==> src/rtl/spi_pkg.sv <==
// Shared definitions for the SPI master: FSM state encoding and SPI mode constants.
package spi_pkg;

  // Transfer sequence: IDLE -> SETUP -> SHIFT -> HOLD -> GAP -> IDLE
  typedef enum logic [2:0] {
    IDLE  = 3'd0,
    SETUP = 3'd1,
    SHIFT = 3'd2,
    HOLD  = 3'd3,
    GAP   = 3'd4
  } spi_state_e;

  // Mode is {CPOL, CPHA}
  localparam logic [1:0] MODE0 = 2'b00;
  localparam logic [1:0] MODE1 = 2'b01;
  localparam logic [1:0] MODE2 = 2'b10;
  localparam logic [1:0] MODE3 = 2'b11;

endpackage

==> src/rtl/spi_clk_div.sv <==
// Half-period tick generator and SCL phase tracker.
// The SCL level is kept as a phase bit (0 = at idle level) XORed with the
// latched CPOL, so a new CPOL shows on SCL the cycle it is latched.
module spi_clk_div #(
  parameter int CLK_DIV = 4
) (
  input  logic clk_in,
  input  logic nrst,
  input  logic run,       // count half periods (any non-idle state)
  input  logic shift_en,  // SCL toggles only while shifting
  input  logic cpol,
  output logic tick,      // last cycle of a half period
  output logic lead,      // SCL leaves its idle level on this tick
  output logic trail,     // SCL returns to its idle level on this tick
  output logic scl
);

  localparam int CW = (CLK_DIV > 1) ? $clog2(CLK_DIV) : 1;
  localparam logic [CW-1:0] LAST = CW'(CLK_DIV - 1);

  logic [CW-1:0] div_cnt;
  logic          ph;

  assign tick  = run && (div_cnt == LAST);
  assign lead  = shift_en && tick && !ph;
  assign trail = shift_en && tick && ph;
  assign scl   = ph ^ cpol;

  // Half-period counter, restarts from zero whenever the master goes idle
  always_ff @(posedge clk_in or negedge nrst) begin
    if (!nrst) begin
      div_cnt <= '0;
    end else if (!run || div_cnt == LAST) begin
      div_cnt <= '0;
    end else begin
      div_cnt <= div_cnt + CW'(1);
    end
  end

  // SCL phase: toggles on every tick while shifting, parked at idle otherwise
  always_ff @(posedge clk_in or negedge nrst) begin
    if (!nrst) begin
      ph <= 1'b0;
    end else if (!shift_en) begin
      ph <= 1'b0;
    end else if (tick) begin
      ph <= ~ph;
    end
  end

endmodule

==> src/rtl/spi_master_gen2.sv <==
// SPI master: variable-length (1..DATA_W bits) MSB-first transfers in all
// four SPI modes, with CLK_DIV clk_in cycles per SCL half period.
//
// Handshake: ready=1 means idle. A request is taken on a rising clk_in edge
// where ready=1; nbits/mode/mosi_data are captured on that same edge and the
// inputs are not looked at again until ready returns. Requests while ready=0
// are dropped. miso_data is valid from the cycle ready returns and holds
// until the next transfer finishes.
module spi_master_gen2
  import spi_pkg::*;
#(
  parameter int DATA_W  = 32,
  parameter int CLK_DIV = 4
) (
  input  logic                      clk_in,
  input  logic                      nrst,
  input  logic [$clog2(DATA_W)-1:0] nbits,
  input  logic [1:0]                mode,
  input  logic [DATA_W-1:0]         mosi_data,
  input  logic                      request,
  output logic                      ready,
  output logic [DATA_W-1:0]         miso_data,
  output logic                      spi_cen,
  output logic                      spi_scl,
  output logic                      spi_sdi,
  input  logic                      spi_sdo,
  output logic [2:0]                dbg_state
);

  localparam int NB_W = $clog2(DATA_W);
  localparam int EW   = NB_W + 1;
  localparam logic [NB_W-1:0] TOP_BIT = NB_W'(DATA_W - 1);

  spi_state_e        state, state_nxt;
  logic [1:0]        mode_q;
  logic [NB_W-1:0]   nbits_q;
  logic [DATA_W-1:0] tx_sr;
  logic [DATA_W-1:0] rx_sr;
  logic [EW-1:0]     edge_cnt;
  logic              tick, lead, trail;
  logic              accept, last_edge, cpha;
  logic              do_shift, do_sample;

  assign accept    = (state == IDLE) && request;
  assign cpha      = mode_q[0];
  // 2N-1 edges, N = nbits+1
  assign last_edge = (edge_cnt == {nbits_q, 1'b1});
  // CPHA=0: drive on trailing edges (none after the final one);
  // CPHA=1: drive on leading edges, the first one just exposes the MSB already in place
  assign do_shift  = cpha ? (lead && edge_cnt != '0) : (trail && !last_edge);
  assign do_sample = cpha ? trail : lead;

  assign ready     = (state == IDLE);
  assign spi_cen   = !(state == SETUP || state == SHIFT || state == HOLD);
  assign spi_sdi   = !spi_cen && tx_sr[DATA_W-1];
  assign dbg_state = state;

  spi_clk_div #(.CLK_DIV(CLK_DIV)) u_clk_div (
    .clk_in   (clk_in),
    .nrst     (nrst),
    .run      (state != IDLE),
    .shift_en (state == SHIFT),
    .cpol     (mode_q[1]),
    .tick     (tick),
    .lead     (lead),
    .trail    (trail),
    .scl      (spi_scl)
  );

  // State register
  always_ff @(posedge clk_in or negedge nrst) begin
    if (!nrst) begin
      state <= IDLE;
    end else begin
      state <= state_nxt;
    end
  end

  // Next-state: SETUP/HOLD/GAP last one half period, SHIFT lasts 2N half periods
  always_comb begin
    state_nxt = state;
    case (state)
      IDLE:    if (request)             state_nxt = SETUP;
      SETUP:   if (tick)                state_nxt = SHIFT;
      SHIFT:   if (tick && last_edge)   state_nxt = HOLD;
      HOLD:    if (tick)                state_nxt = GAP;
      GAP:     if (tick)                state_nxt = IDLE;
      default:                          state_nxt = IDLE;
    endcase
  end

  // Transfer parameters and shift registers; transmit word is left-justified
  // so the bit at nbits goes out first and anything above it is discarded
  always_ff @(posedge clk_in or negedge nrst) begin
    if (!nrst) begin
      mode_q   <= MODE0;
      nbits_q  <= '0;
      tx_sr    <= '0;
      rx_sr    <= '0;
      edge_cnt <= '0;
    end else if (accept) begin
      mode_q   <= mode;
      nbits_q  <= nbits;
      tx_sr    <= mosi_data << (TOP_BIT - nbits);
      rx_sr    <= '0;
      edge_cnt <= '0;
    end else begin
      if (state == SHIFT && tick) edge_cnt <= edge_cnt + EW'(1);
      if (do_shift)               tx_sr    <= {tx_sr[DATA_W-2:0], 1'b0};
      if (do_sample)              rx_sr    <= {rx_sr[DATA_W-2:0], spi_sdo};
    end
  end

  // Received word is published only on the HOLD -> GAP transition
  always_ff @(posedge clk_in or negedge nrst) begin
    if (!nrst) begin
      miso_data <= '0;
    end else if (state == HOLD && tick) begin
      miso_data <= rx_sr;
    end
  end

endmodule

==> config.mk <==
export PLATFORM = asap7
export DESIGN_NAME = spi_master_gen2
export DESIGN_NICKNAME = d
export VERILOG_FILES = /design/src/rtl/spi_pkg.sv /design/src/rtl/spi_clk_div.sv /design/src/rtl/spi_master_gen2.sv
export SDC_FILE = /design/constraint.sdc
export NUM_CORES = 1
export LEC_CHECK = 0
export BUFFER_PORTS_ARGS = -buffer_cell BUFx4_ASAP7_75t_R
export CORE_MARGIN = 1
export CORE_UTILIZATION = 35
export CORNER = BC
export CTS_BUF_LIST = BUFx8_ASAP7_75t_R BUFx16f_ASAP7_75t_R
export CTS_CLUSTER_DIAMETER = 8
export DETAILED_ROUTE_END_ITERATION = 16
export PLACE_DENSITY = 0.66
export SETUP_SLACK_MARGIN = 40.0
export SLEW_MARGIN = 20
export SYNTH_ARGS = -nofsm -noshare
export SYNTH_HDL_FRONTEND = slang
export SYNTH_SLANG_ARGS = --single-unit
==> constraint.sdc <==
# times in ps, capacitances in fF
create_clock -name clk_in -period 205 [get_ports clk_in]
set_input_delay 41 -clock clk_in [delete_from_list [all_inputs] [get_ports clk_in]]
set_output_delay 41 -clock clk_in [all_outputs]
set_load 0.5 [all_outputs]
==> results_dict.tcl, run 1 <==
set metrics [dict create \
    switching_power_uw 1810 \
    initial_core_util_pct 35.6 \
    synthSimpleGateAreaFrac_pct 19.5 \
    cts_root_buf "BUFx8" \
    criticalPathCategory "flip-flop to output port" \
    required_ps 164 \
    start_kind "flip-flop" \
    drcViolationCount 0 \
    synth.cell_area_um2 111 \
    cts.clk_slew.worst_paths_ps 9 \
    utilization_pct 49.9 \
    worstSetupEndpointType "output port" \
    gr-usage-all-layers_pct 8.27 \
    nets 1216 \
    power_frac_comb_pct 47.8 \
    wl_per_cell_um 2.02 \
    violations "setup timing" \
    clockBufferDepth 2 \
    drtAntennaViolNets 0 \
    status "finished, violations left" \
    multi_input_area_um2 60.7 \
    gp_congestion 0.608 \
    synth_top_area_share_pct 39.4 \
    n_fill_cell 1463 \
    synthTopCellsByArea "DFFASRHQNx1, NAND2x1, OA21x2, OAI21x1, OR3x1" \
    critPathArrivalTime_ps 181 \
    die_x_um 19.8 \
    grt_pass1_wl_um 4170 \
    core-area_um2 311 \
    reg2reg_slack_ps -13 \
    drive_above_1_share_pct 45.6 \
    synth-adder-area-share_pct 0 \
    swShare_pct 32.0 \
    cts_tree "done" \
    synthXorXnorAreaFrac_pct 1.89 \
    skew_ps 5.24 \
    rsz0062_at_grt "true" \
    tightest_slew_ps 117 \
    cts_buffers 17 \
    postSynth.asyncResetShare_pct 100 \
    r2r_start "dbg_state[1]" \
    setup_viol 81 \
    worst_hold_path_type "input pin to async pin" \
    seqCellArea_um2 43.6 \
    irDropWorstVdd_mv 11.4 \
    portBuffers 81 \
    max_cap_viol_count 0 \
    pwr-share-seq_pct 30.4 \
    placed_area_um2 136 \
    finalWirelength_um 2660 \
    power_frac_clock_pct 21.8 \
    clk_latency_ps 58 \
    p_per_area_nw_per_um2 36400 \
    avgSynthCellArea_um2 0.140 \
    finalMaxSlewViolations 0 \
    critPathMaxFanout 4 \
    ys_warn_count 1 \
    layout_min_cycle_time_ps 222 \
    maxSlewHeadroom_pct 63.5 \
    insertedDiodeCount 0 \
    drt_first_pass_iters 4 \
    grt_overflow 0 \
    grt_max_degree 46 \
    synth_compound_area_share_pct 32.0 \
    via_per_inst 6.89 \
    synth.distinct_cells 40 \
    io_pins 82 \
    dpl.hpwl_um 1940 \
    postSynthCellCount 791 \
    synth_top_area_cell "DFFASRHQNx1" \
    drtIter0Drc 214 \
    r2r_end "tx_sr[19]" \
    grt_pass1_vias 8156 \
    final-hold-violation-count 0 \
    fin_crit_sh_pct 108 \
    htree_num_levels 4 \
    die_h_um 19.8 \
    yosysMostFrequentCell "DFFASRHQNx1" \
    fmax_ghz 4.51 \
    finish.instance_area_um2 155 \
    ys_ff_latch 115 \
    area_growth_pct 40.3 \
    yosysSeqAreaShare_pct 39.4 \
    synth_commonest_cells "DFFASRHQNx1, NAND2x1, INVx1, OA21x2, OR3x1" \
    leakagePower_uw 0.0942 \
    ys.flop_type "DFFASRHQNx1" \
    die_area_um2 391 \
    num_vias 9072 \
    row_count 65 \
    fin_ws_ps -16.8 \
    cts.sinks 115 \
    cell_internal_pwr_uw 3840 \
    synth_comb_area_leader "compound AO/OA/AOI/OAI gates" \
    r2r_cells 8 \
]
==> worst max-delay path by stage <==
stage	startpoint	end	cells past startpoint
2_1_floorplan	dbg_state[2]	edge_cnt[5]	6
3_3_place_gp	nbits[0]	tx_sr[25]	8
3_5_place_dp	nbits[0]	tx_sr[25]	8
4_1_cts	dbg_state[2]	spi_sdi	5
5_1_grt	dbg_state[2]	spi_sdi	5
6_report	dbg_state[2]	spi_sdi	5
==> state kept, by name, indices dropped and copies added, names as in the netlist <==
signal,count
u_clk_div.div_cnt,2
mode_q,2
rx_sr,32
miso_data,32
tx_sr,32
nbits_q,5
dbg_state,3
u_clk_div.ph,1
edge_cnt,6
==> final cells by class <==
| cell class | instances | area share, % |
|---|---|---|
| Multi-Input combinational cell | 545 | 39.1 |
| Sequential cell | 115 | 28.1 |
| Clock buffer | 19 | 3.65 |
| Clock inverter | 13 | 0.546 |
| Tie cell | 115 | 3.25 |
| Timing Repair Buffer | 302 | 20.6 |
| Tap cell | 130 | 2.45 |
| Inverter | 77 | 2.24 |
==> kinds of logic (layout without fill, tap and decap cells) <==
| group | count (synthesis) | count (layout) |
|---|---|---|
| other | 1 | 115 |
| XOR/XNOR | 13 | 13 |
| buffers and inverters | 132 | 411 |
| flip-flops | 115 | 115 |
| AO/OA/AOI/OAI | 289 | 290 |
| AND/OR/NAND/NOR | 241 | 242 |
==> per-stage QoR <==
step	hold slack [ps]	power (µW)	cells	setup WS [ps]	setup TNS (ps)
finish	0.426	5640	1316	-16.8	-512
CTS	0.346	5470	1290	-15.6	-341
detailed placement	36.8	3790	1184	-17.6	-275
global route	3.30	5820	1316	-24.9	-1088
global placement	36.5	3760	1184	-16.8	-243
floorplan	24.1	3190	905	-11.6	-60.3
==> layer usage <==
metal,track usage (%),vias up,routed length (µm)
M4,2.17,42,240
M6,0,0,0
M7,0,-,0
M1,-,3461,-
M2,19.4,5085,1020
M3,17.2,484,1360
M5,1.36,0,41
==> what timing repair did <==
action                                  CTS  global route
endpoints found under the setup margin  148           148
cloned                                   12             0
hold endpoints to repair                  5             2
setup buffers                            61            24
pin swaps                                59            13
resized for setup                       108            24
hold buffers                              1             2
==> worst max-delay path, stage by stage, from the launching register on <==
cell and delay [ps]:
DFFASRHQNx1 52, INVx1 14, BUFx3 16, AO21x1 18, NOR2x1 9, BUFx4f 13
==> cells in the final DEF (no fill, tap or decap), types with 7 or more instances in the layout <==
cell,instances
OR2x2,15
DFFASRHQNx1,115
AO22x1,25
NAND2x1,71
BUFx4,43
BUFx16f,16
BUFx4f,36
XOR2x2,8
BUFx6f,49
AOI211x1,7
INVx1,77
AOI22x1,19
AO32x1,10
OA21x2,58
TIEHIx1,115
AO21x1,38
AOI21x1,25
NOR2x2,9
OR4x1,7
OA211x2,29
AND2x2,38
OAI21x1,38
NAND2x2,13
AND4x1,8
AND3x1,18
NOR2x1,8
BUFx3,165
OR3x1,45
==> power groups by stage <==
| stage | clock [µW] | combinational [µW] | sequential (µW) |
|---|---|---|---|
| floorplan | 0 | 1490 | 1700 |
| CTS | 1240 | 2520 | 1710 |
| finish | 1230 | 2700 | 1720 |
| detailed placement | 0 | 2060 | 1720 |
| global route | 1270 | 2810 | 1740 |
| global placement | 0 | 2040 | 1720 |
Power figures use the tool's default switching activity.
==> run 2: changes to the inputs <==
BUFFER_PORTS_ARGS = -buffer_cell BUFx3_ASAP7_75t_R   (was -buffer_cell BUFx4_ASAP7_75t_R)
==> run 2 against run 1 <==
The run still ends with setup timing unresolved. Sequential share of layout area up 1.1 points. Hold slack better by 4.7 ps. Clock power about the same. Clock skew is 0.45 ps higher. Routed wire length grew 0.34%. Global-route usage barely moved. Critical path type is now flip-flop to flip-flop. Critical endpoint is now tx_sr[26]. Highest routed layer unchanged.
==> results_dict.tcl, run 2 (synthesis gave the netlist of run 1 again) <==
set metrics [dict create \
    final_cell_mix "BUFx3, DFFASRHQNx1, TIEHIx1" \
    status "finished, violations left" \
    wl_m2_um 1030 \
    die_h_um 19.8 \
    finish.instance_area_um2 149 \
    violations "setup timing" \
    core-area_um2 311 \
    rsz0062_at_grt "true" \
    final-hold-violation-count 0 \
    dr.max_layer_used "M5" \
    gr-usage-all-layers_pct 8.29 \
    initial_core_util_pct 35.6 \
    fin_setup_tns_ps -311 \
    critPathMaxFanout 7 \
    tightest_slew_ps 102 \
    cpLargestDelayFamily "simple AND/OR/NAND/NOR gates" \
    final_common_cell "BUFx3" \
    nets 1172 \
    clk_latency_ps 59 \
    path_buf_inv 1 \
    r2r_start "dbg_state[0]" \
    slowest_stage "DFFASRHQNx1" \
    dpl.hpwl_um 1960 \
    worstSetupEndpointType "flip-flop" \
    row_count 65 \
    drcViolationCount 0 \
    path_cells "BUFx3 > AND4x2 > AND2x4 > NAND2x2 > OA33x2 > OA211x2 > AOI22x1" \
    reg2reg_slack_ps -16 \
    layout_min_cycle_time_ps 221 \
    r2r_end "tx_sr[26]" \
    crit_path_end "tx_sr[26]" \
    fin_hold_ws_ps 5.10 \
    crit_start "dbg_state[0]" \
    area_growth_pct 34.8 \
    setup_viol 49 \
    portBuffers 81 \
    via_per_inst 7.07 \
    placed_area_um2 134 \
    r2r_cells 7 \
    cts.sinks 115 \
    wl_m3_um 1350 \
    finalWirelength_um 2670 \
    leakagePower_uw 0.0893 \
    die_x_um 19.8 \
    drt_first_pass_iters 4 \
    p_per_area_nw_per_um2 35700 \
    fin_crit_sh_pct 108 \
    wl_per_cell_um 2.10 \
    maxSlewHeadroom_pct 68.1 \
    start_kind "flip-flop" \
    gp_congestion 0.614 \
    max_cap_viol_count 0 \
    critPathArrivalTime_ps 262 \
    drtIter0Drc 233 \
    grt_pass1_wl_um 4140 \
    grt_max_degree 40 \
    io_pins 82 \
    finalMaxSlewViolations 0 \
    num_vias 8991 \
    largestRegisters "miso_data: 32 flops, rx_sr: 32 flops, tx_sr: 32 flops" \
    drive_above_1_share_pct 43.9 \
    dr_wl_m4_um 259 \
    cts_tree "done" \
    required_ps 246 \
    cts.clk_slew.worst_paths_ps 9 \
    fmax_ghz 4.52 \
    skew_ps 5.69 \
    crit_path_max_incr_delay_ps 44 \
    path_depth 7 \
    criticalPathCategory "flip-flop to flip-flop" \
    fin_ws_ps -16.1 \
    irDropWorstVdd_mv 13.2 \
    htree_num_levels 4 \
    cts_buffers 17 \
    grt_pass1_vias 7911 \
    die_area_um2 391 \
    cts_root_buf "BUFx8" \
    clockBufferDepth 2 \
    grt_overflow 0 \
    drtAntennaViolNets 0 \
    insertedDiodeCount 0 \
    worst_hold_path_type "input pin to flip-flop" \
]
-- run 2: timing repair --
item / in CTS / in global routing
gates resized for setup: 71 / 22
hold buffers: 3 / 0
setup buffers: 25 / 19
endpoints found under the hold margin: 37 / 0
gates cloned: 13 / 1
setup endpoints to repair: 118 / 125
pin swaps: 30 / 19
-- run 2: worst register-to-register path: stages (launching register included) --
cell and delay (ps):
DFFASRHQNx1 44, BUFx3 18, AND4x2 36, AND2x4 26
NAND2x2 11, OA33x2 30, OA211x2 27, AOI22x1 11
-- run 2: worst min path at each step --
stage                         endpoint       from  cells past startpoint
after floorplan           dbg_state[0]       nrst                      0
after global placement        tx_sr[0]   tx_sr[0]                      1
after detailed placement     tx_sr[20]  tx_sr[20]                      1
after CTS                     rx_sr[0]    spi_sdo                      3
after global routing          rx_sr[0]    spi_sdo                      3
final                         rx_sr[0]    spi_sdo                      3
-- run 2: power by group --
part	switching [µW]	internal, µW
registers	323	1400
logic	1000	1350
clock network	446	798
-- run 2: through the flow --
| step | power [µW] | utilization [%] | worst slack [ps] | std cells |
|---|---|---|---|---|
| floorplan | 3190 | - | -11.6 | 905 |
| global placement | 3710 | 43.1 | -16.3 | 1179 |
| detailed placement | 3730 | 43.1 | -18.3 | 1179 |
| CTS | 5210 | 47.0 | -10.9 | 1252 |
| global route | 5470 | 47.9 | -18.2 | 1272 |
| finish | 5310 | 47.9 | -16.1 | 1272 |
-- run 2: area by class of cell --
cell class              count  area (µm²)
clock buffers              18        5.48
clock inverters            14        1.08
fillers                  1508         162
inverters                  77        3.44
multi-input cells         547        60.9
flip-flops and latches    115        43.6
well taps                 130        3.79
tie cells                 115        5.03
repair buffers            256        25.7
-- run 2: per-layer routing --
layer | GRT usage, % | up-vias
M7 | 0 | -
M5 | 1.42 | 0
M6 | 0 | 0
M4 | 2.09 | 39
M3 | 16.9 | 544
M2 | 19.9 | 5031
M1 | - | 3377
==> run 3: changes to the inputs <==
==> constraint.sdc (replaced) <==
# times in ps, capacitances in fF
create_clock -name clk_in -period 205 [get_ports clk_in]
set_input_delay 20.5 -clock clk_in [delete_from_list [all_inputs] [get_ports clk_in]]
set_output_delay 20.5 -clock clk_in [all_outputs]
set_load 0.5 [all_outputs]
==> run 3 against run 2 <==
The flow still finishes with violations (setup timing). Global-route usage shrank 0.12 points. Hold slack lost 1.9 ps. Clock power is essentially flat. Die area is the same. Utilization shrank 0.50 points. Count of clock-buffer cells in the layout is the same. Sequential cell count is the same. Via count shrank 2.1%. Maximum frequency grew 2.3%. Sequential share of layout area grew 0.31 points. Combinational power shrank 3%. Sequential power is essentially flat. Largest cell class unchanged.
==> results_dict.tcl, run 3 (synthesis gave the netlist of run 1 again) <==
set metrics [dict create \
    portBuffers 81 \
    initial_core_util_pct 35.6 \
    finalMaxSlewViolations 0 \
    skew_ps 5.82 \
    via_per_inst 7.03 \
    wl_per_cell_um 2.08 \
    worstSetupEndpointType "flip-flop" \
    critPathArrivalTime_ps 256 \
    fin_cells 1252 \
    use_m3_pct 16.0 \
    grt_busiest_layer "M2" \
    grt_pass1_wl_um 4100 \
    required_ps 245 \
    die_x_um 19.8 \
    reg2reg_slack_ps -11 \
    grt_use_m2_pct 19.9 \
    drive_above_1_share_pct 41.8 \
    grt_pass1_vias 8031 \
    layout_min_cycle_time_ps 216 \
    largestRegisters "miso_data: 32 flops, rx_sr: 32 flops, tx_sr: 32 flops" \
    grt_max_degree 37 \
    row_count 65 \
    finalWirelength_um 2610 \
    cts.clk_slew.worst_paths_ps 9 \
    gr-usage-all-layers_pct 8.18 \
    status "finished, violations left" \
    critPathMaxFanout 7 \
    irDropWorstVdd_mv 11.0 \
    dp_cells 1156 \
    maxSlewHeadroom_pct 64.4 \
    final_common_cell "BUFx3" \
    num_vias 8799 \
    area_growth_pct 33.4 \
    rsz0062_at_grt "true" \
    cts_buffers 17 \
    cts.sinks 115 \
    pre_cts_slack_ps -11.9 \
    drt_first_pass_iters 4 \
    clockBufferDepth 2 \
    grtUsagem4_pct 2.43 \
    criticalPathCategory "flip-flop to flip-flop" \
    p_per_area_nw_per_um2 35400 \
    fin_crit_sh_pct 105 \
    violations "setup timing" \
    drtIter0Drc 236 \
    tightest_slew_ps 114 \
    max_cap_viol_count 0 \
    die_h_um 19.8 \
    worst_hold_path_type "input pin to flip-flop" \
    start_kind "flip-flop" \
    fmax_ghz 4.63 \
    finish.instance_area_um2 147 \
    htree_num_levels 4 \
    cts_root_buf "BUFx8" \
    fin_hold_ws_ps 3.25 \
    insertedDiodeCount 0 \
    die_area_um2 391 \
    final-hold-violation-count 0 \
    core-area_um2 311 \
    io_pins 82 \
    leakagePower_uw 0.0882 \
    dpl.hpwl_um 1930 \
    drtAntennaViolNets 0 \
    gp_congestion 0.620 \
    n_fill_cell 1495 \
    clk_latency_ps 59 \
    cts_tree "done" \
    nets 1153 \
    drcViolationCount 0 \
    fin_ws_ps -11.2 \
    final_cell_mix "BUFx3, DFFASRHQNx1, TIEHIx1" \
    setup_viol 63 \
    grt_overflow 0 \
    placed_area_um2 132 \
]
-- run 3: cell types whose count changed in the layout (fill, tap and decap cells not counted), sizes merged --
| cell | change |
|---|---|
| BUF | -16 |
| NAND2 | -2 |
| AND4 | -1 |
| INV | -1 |
-- run 3: power breakdown --
part	switching (µW)	internal (µW)	leakage, µW
sequential	315	1400	0.0132
combinational	967	1320	0.0690
clock	422	789	0.00606
total	1700	3510	0.0882
-- run 3: worst max-delay path, cell delays in order (launching register included) --
cell,delay (ps)
DFFASRHQNx1,52
AND4x2,42
AND2x4,25
NAND2x2,10
OA33x2,29
OA211x2,27
AOI22x1,11
-- run 3: repair_timing --
| item | in CTS | in global routing |
|---|---|---|
| hold endpoints to repair | 41 | 0 |
| setup endpoints to repair | 115 | 118 |
| gates resized for setup | 58 | 23 |
| gates cloned | 10 | 3 |
| hold buffers | 13 | 0 |
| setup buffers | 26 | 13 |
| pin swaps | 39 | 23 |
-- run 3: area by class of cell --
class                           instances  area, µm²  area share (%)
Clock buffer                           18       5.48            3.72
Tap cell                              130       3.79            2.57
Clock inverter                         13      0.860           0.584
Inverter                               77       3.44            2.33
Tie cell                              115       5.03            3.41
Sequential cell                       115       43.6            29.6
Timing Repair Buffer                  240       25.3            17.2
Multi-Input combinational cell        544       59.9            40.6
-- run 3: worst paths after layout --
check / start / to / cells after the start
hold reg to reg: tx_sr[0] / tx_sr[0] / 1
setup / recovery: dbg_state[1] / tx_sr[26] / 6
setup reg to reg: dbg_state[1] / tx_sr[26] / 6
max in group asynchronous: nrst / dbg_state[1] / 4
hold / removal: nbits[1] / nbits_q[1] / 3
min in group asynchronous: nrst / rx_sr[3] / 4
-- run 3: metal layers --
metal | vias to the layer above | wire length (µm)
M1 | 3333 | -
M3 | 510 | 1260
M6 | 0 | 0
M4 | 46 | 277
M5 | 0 | 46
M7 | - | 0
M2 | 4910 | 1030
-- run 3: stage by stage --
step	utilization [%]	power [µW]	TNS, ps
after floorplan	-	3190	-60.3
after global placement	42.4	3690	-121
after detailed placement	42.4	3710	-164
after CTS	46.6	5140	-198
after global routing	47.4	5380	-669
final	47.4	5210	-363
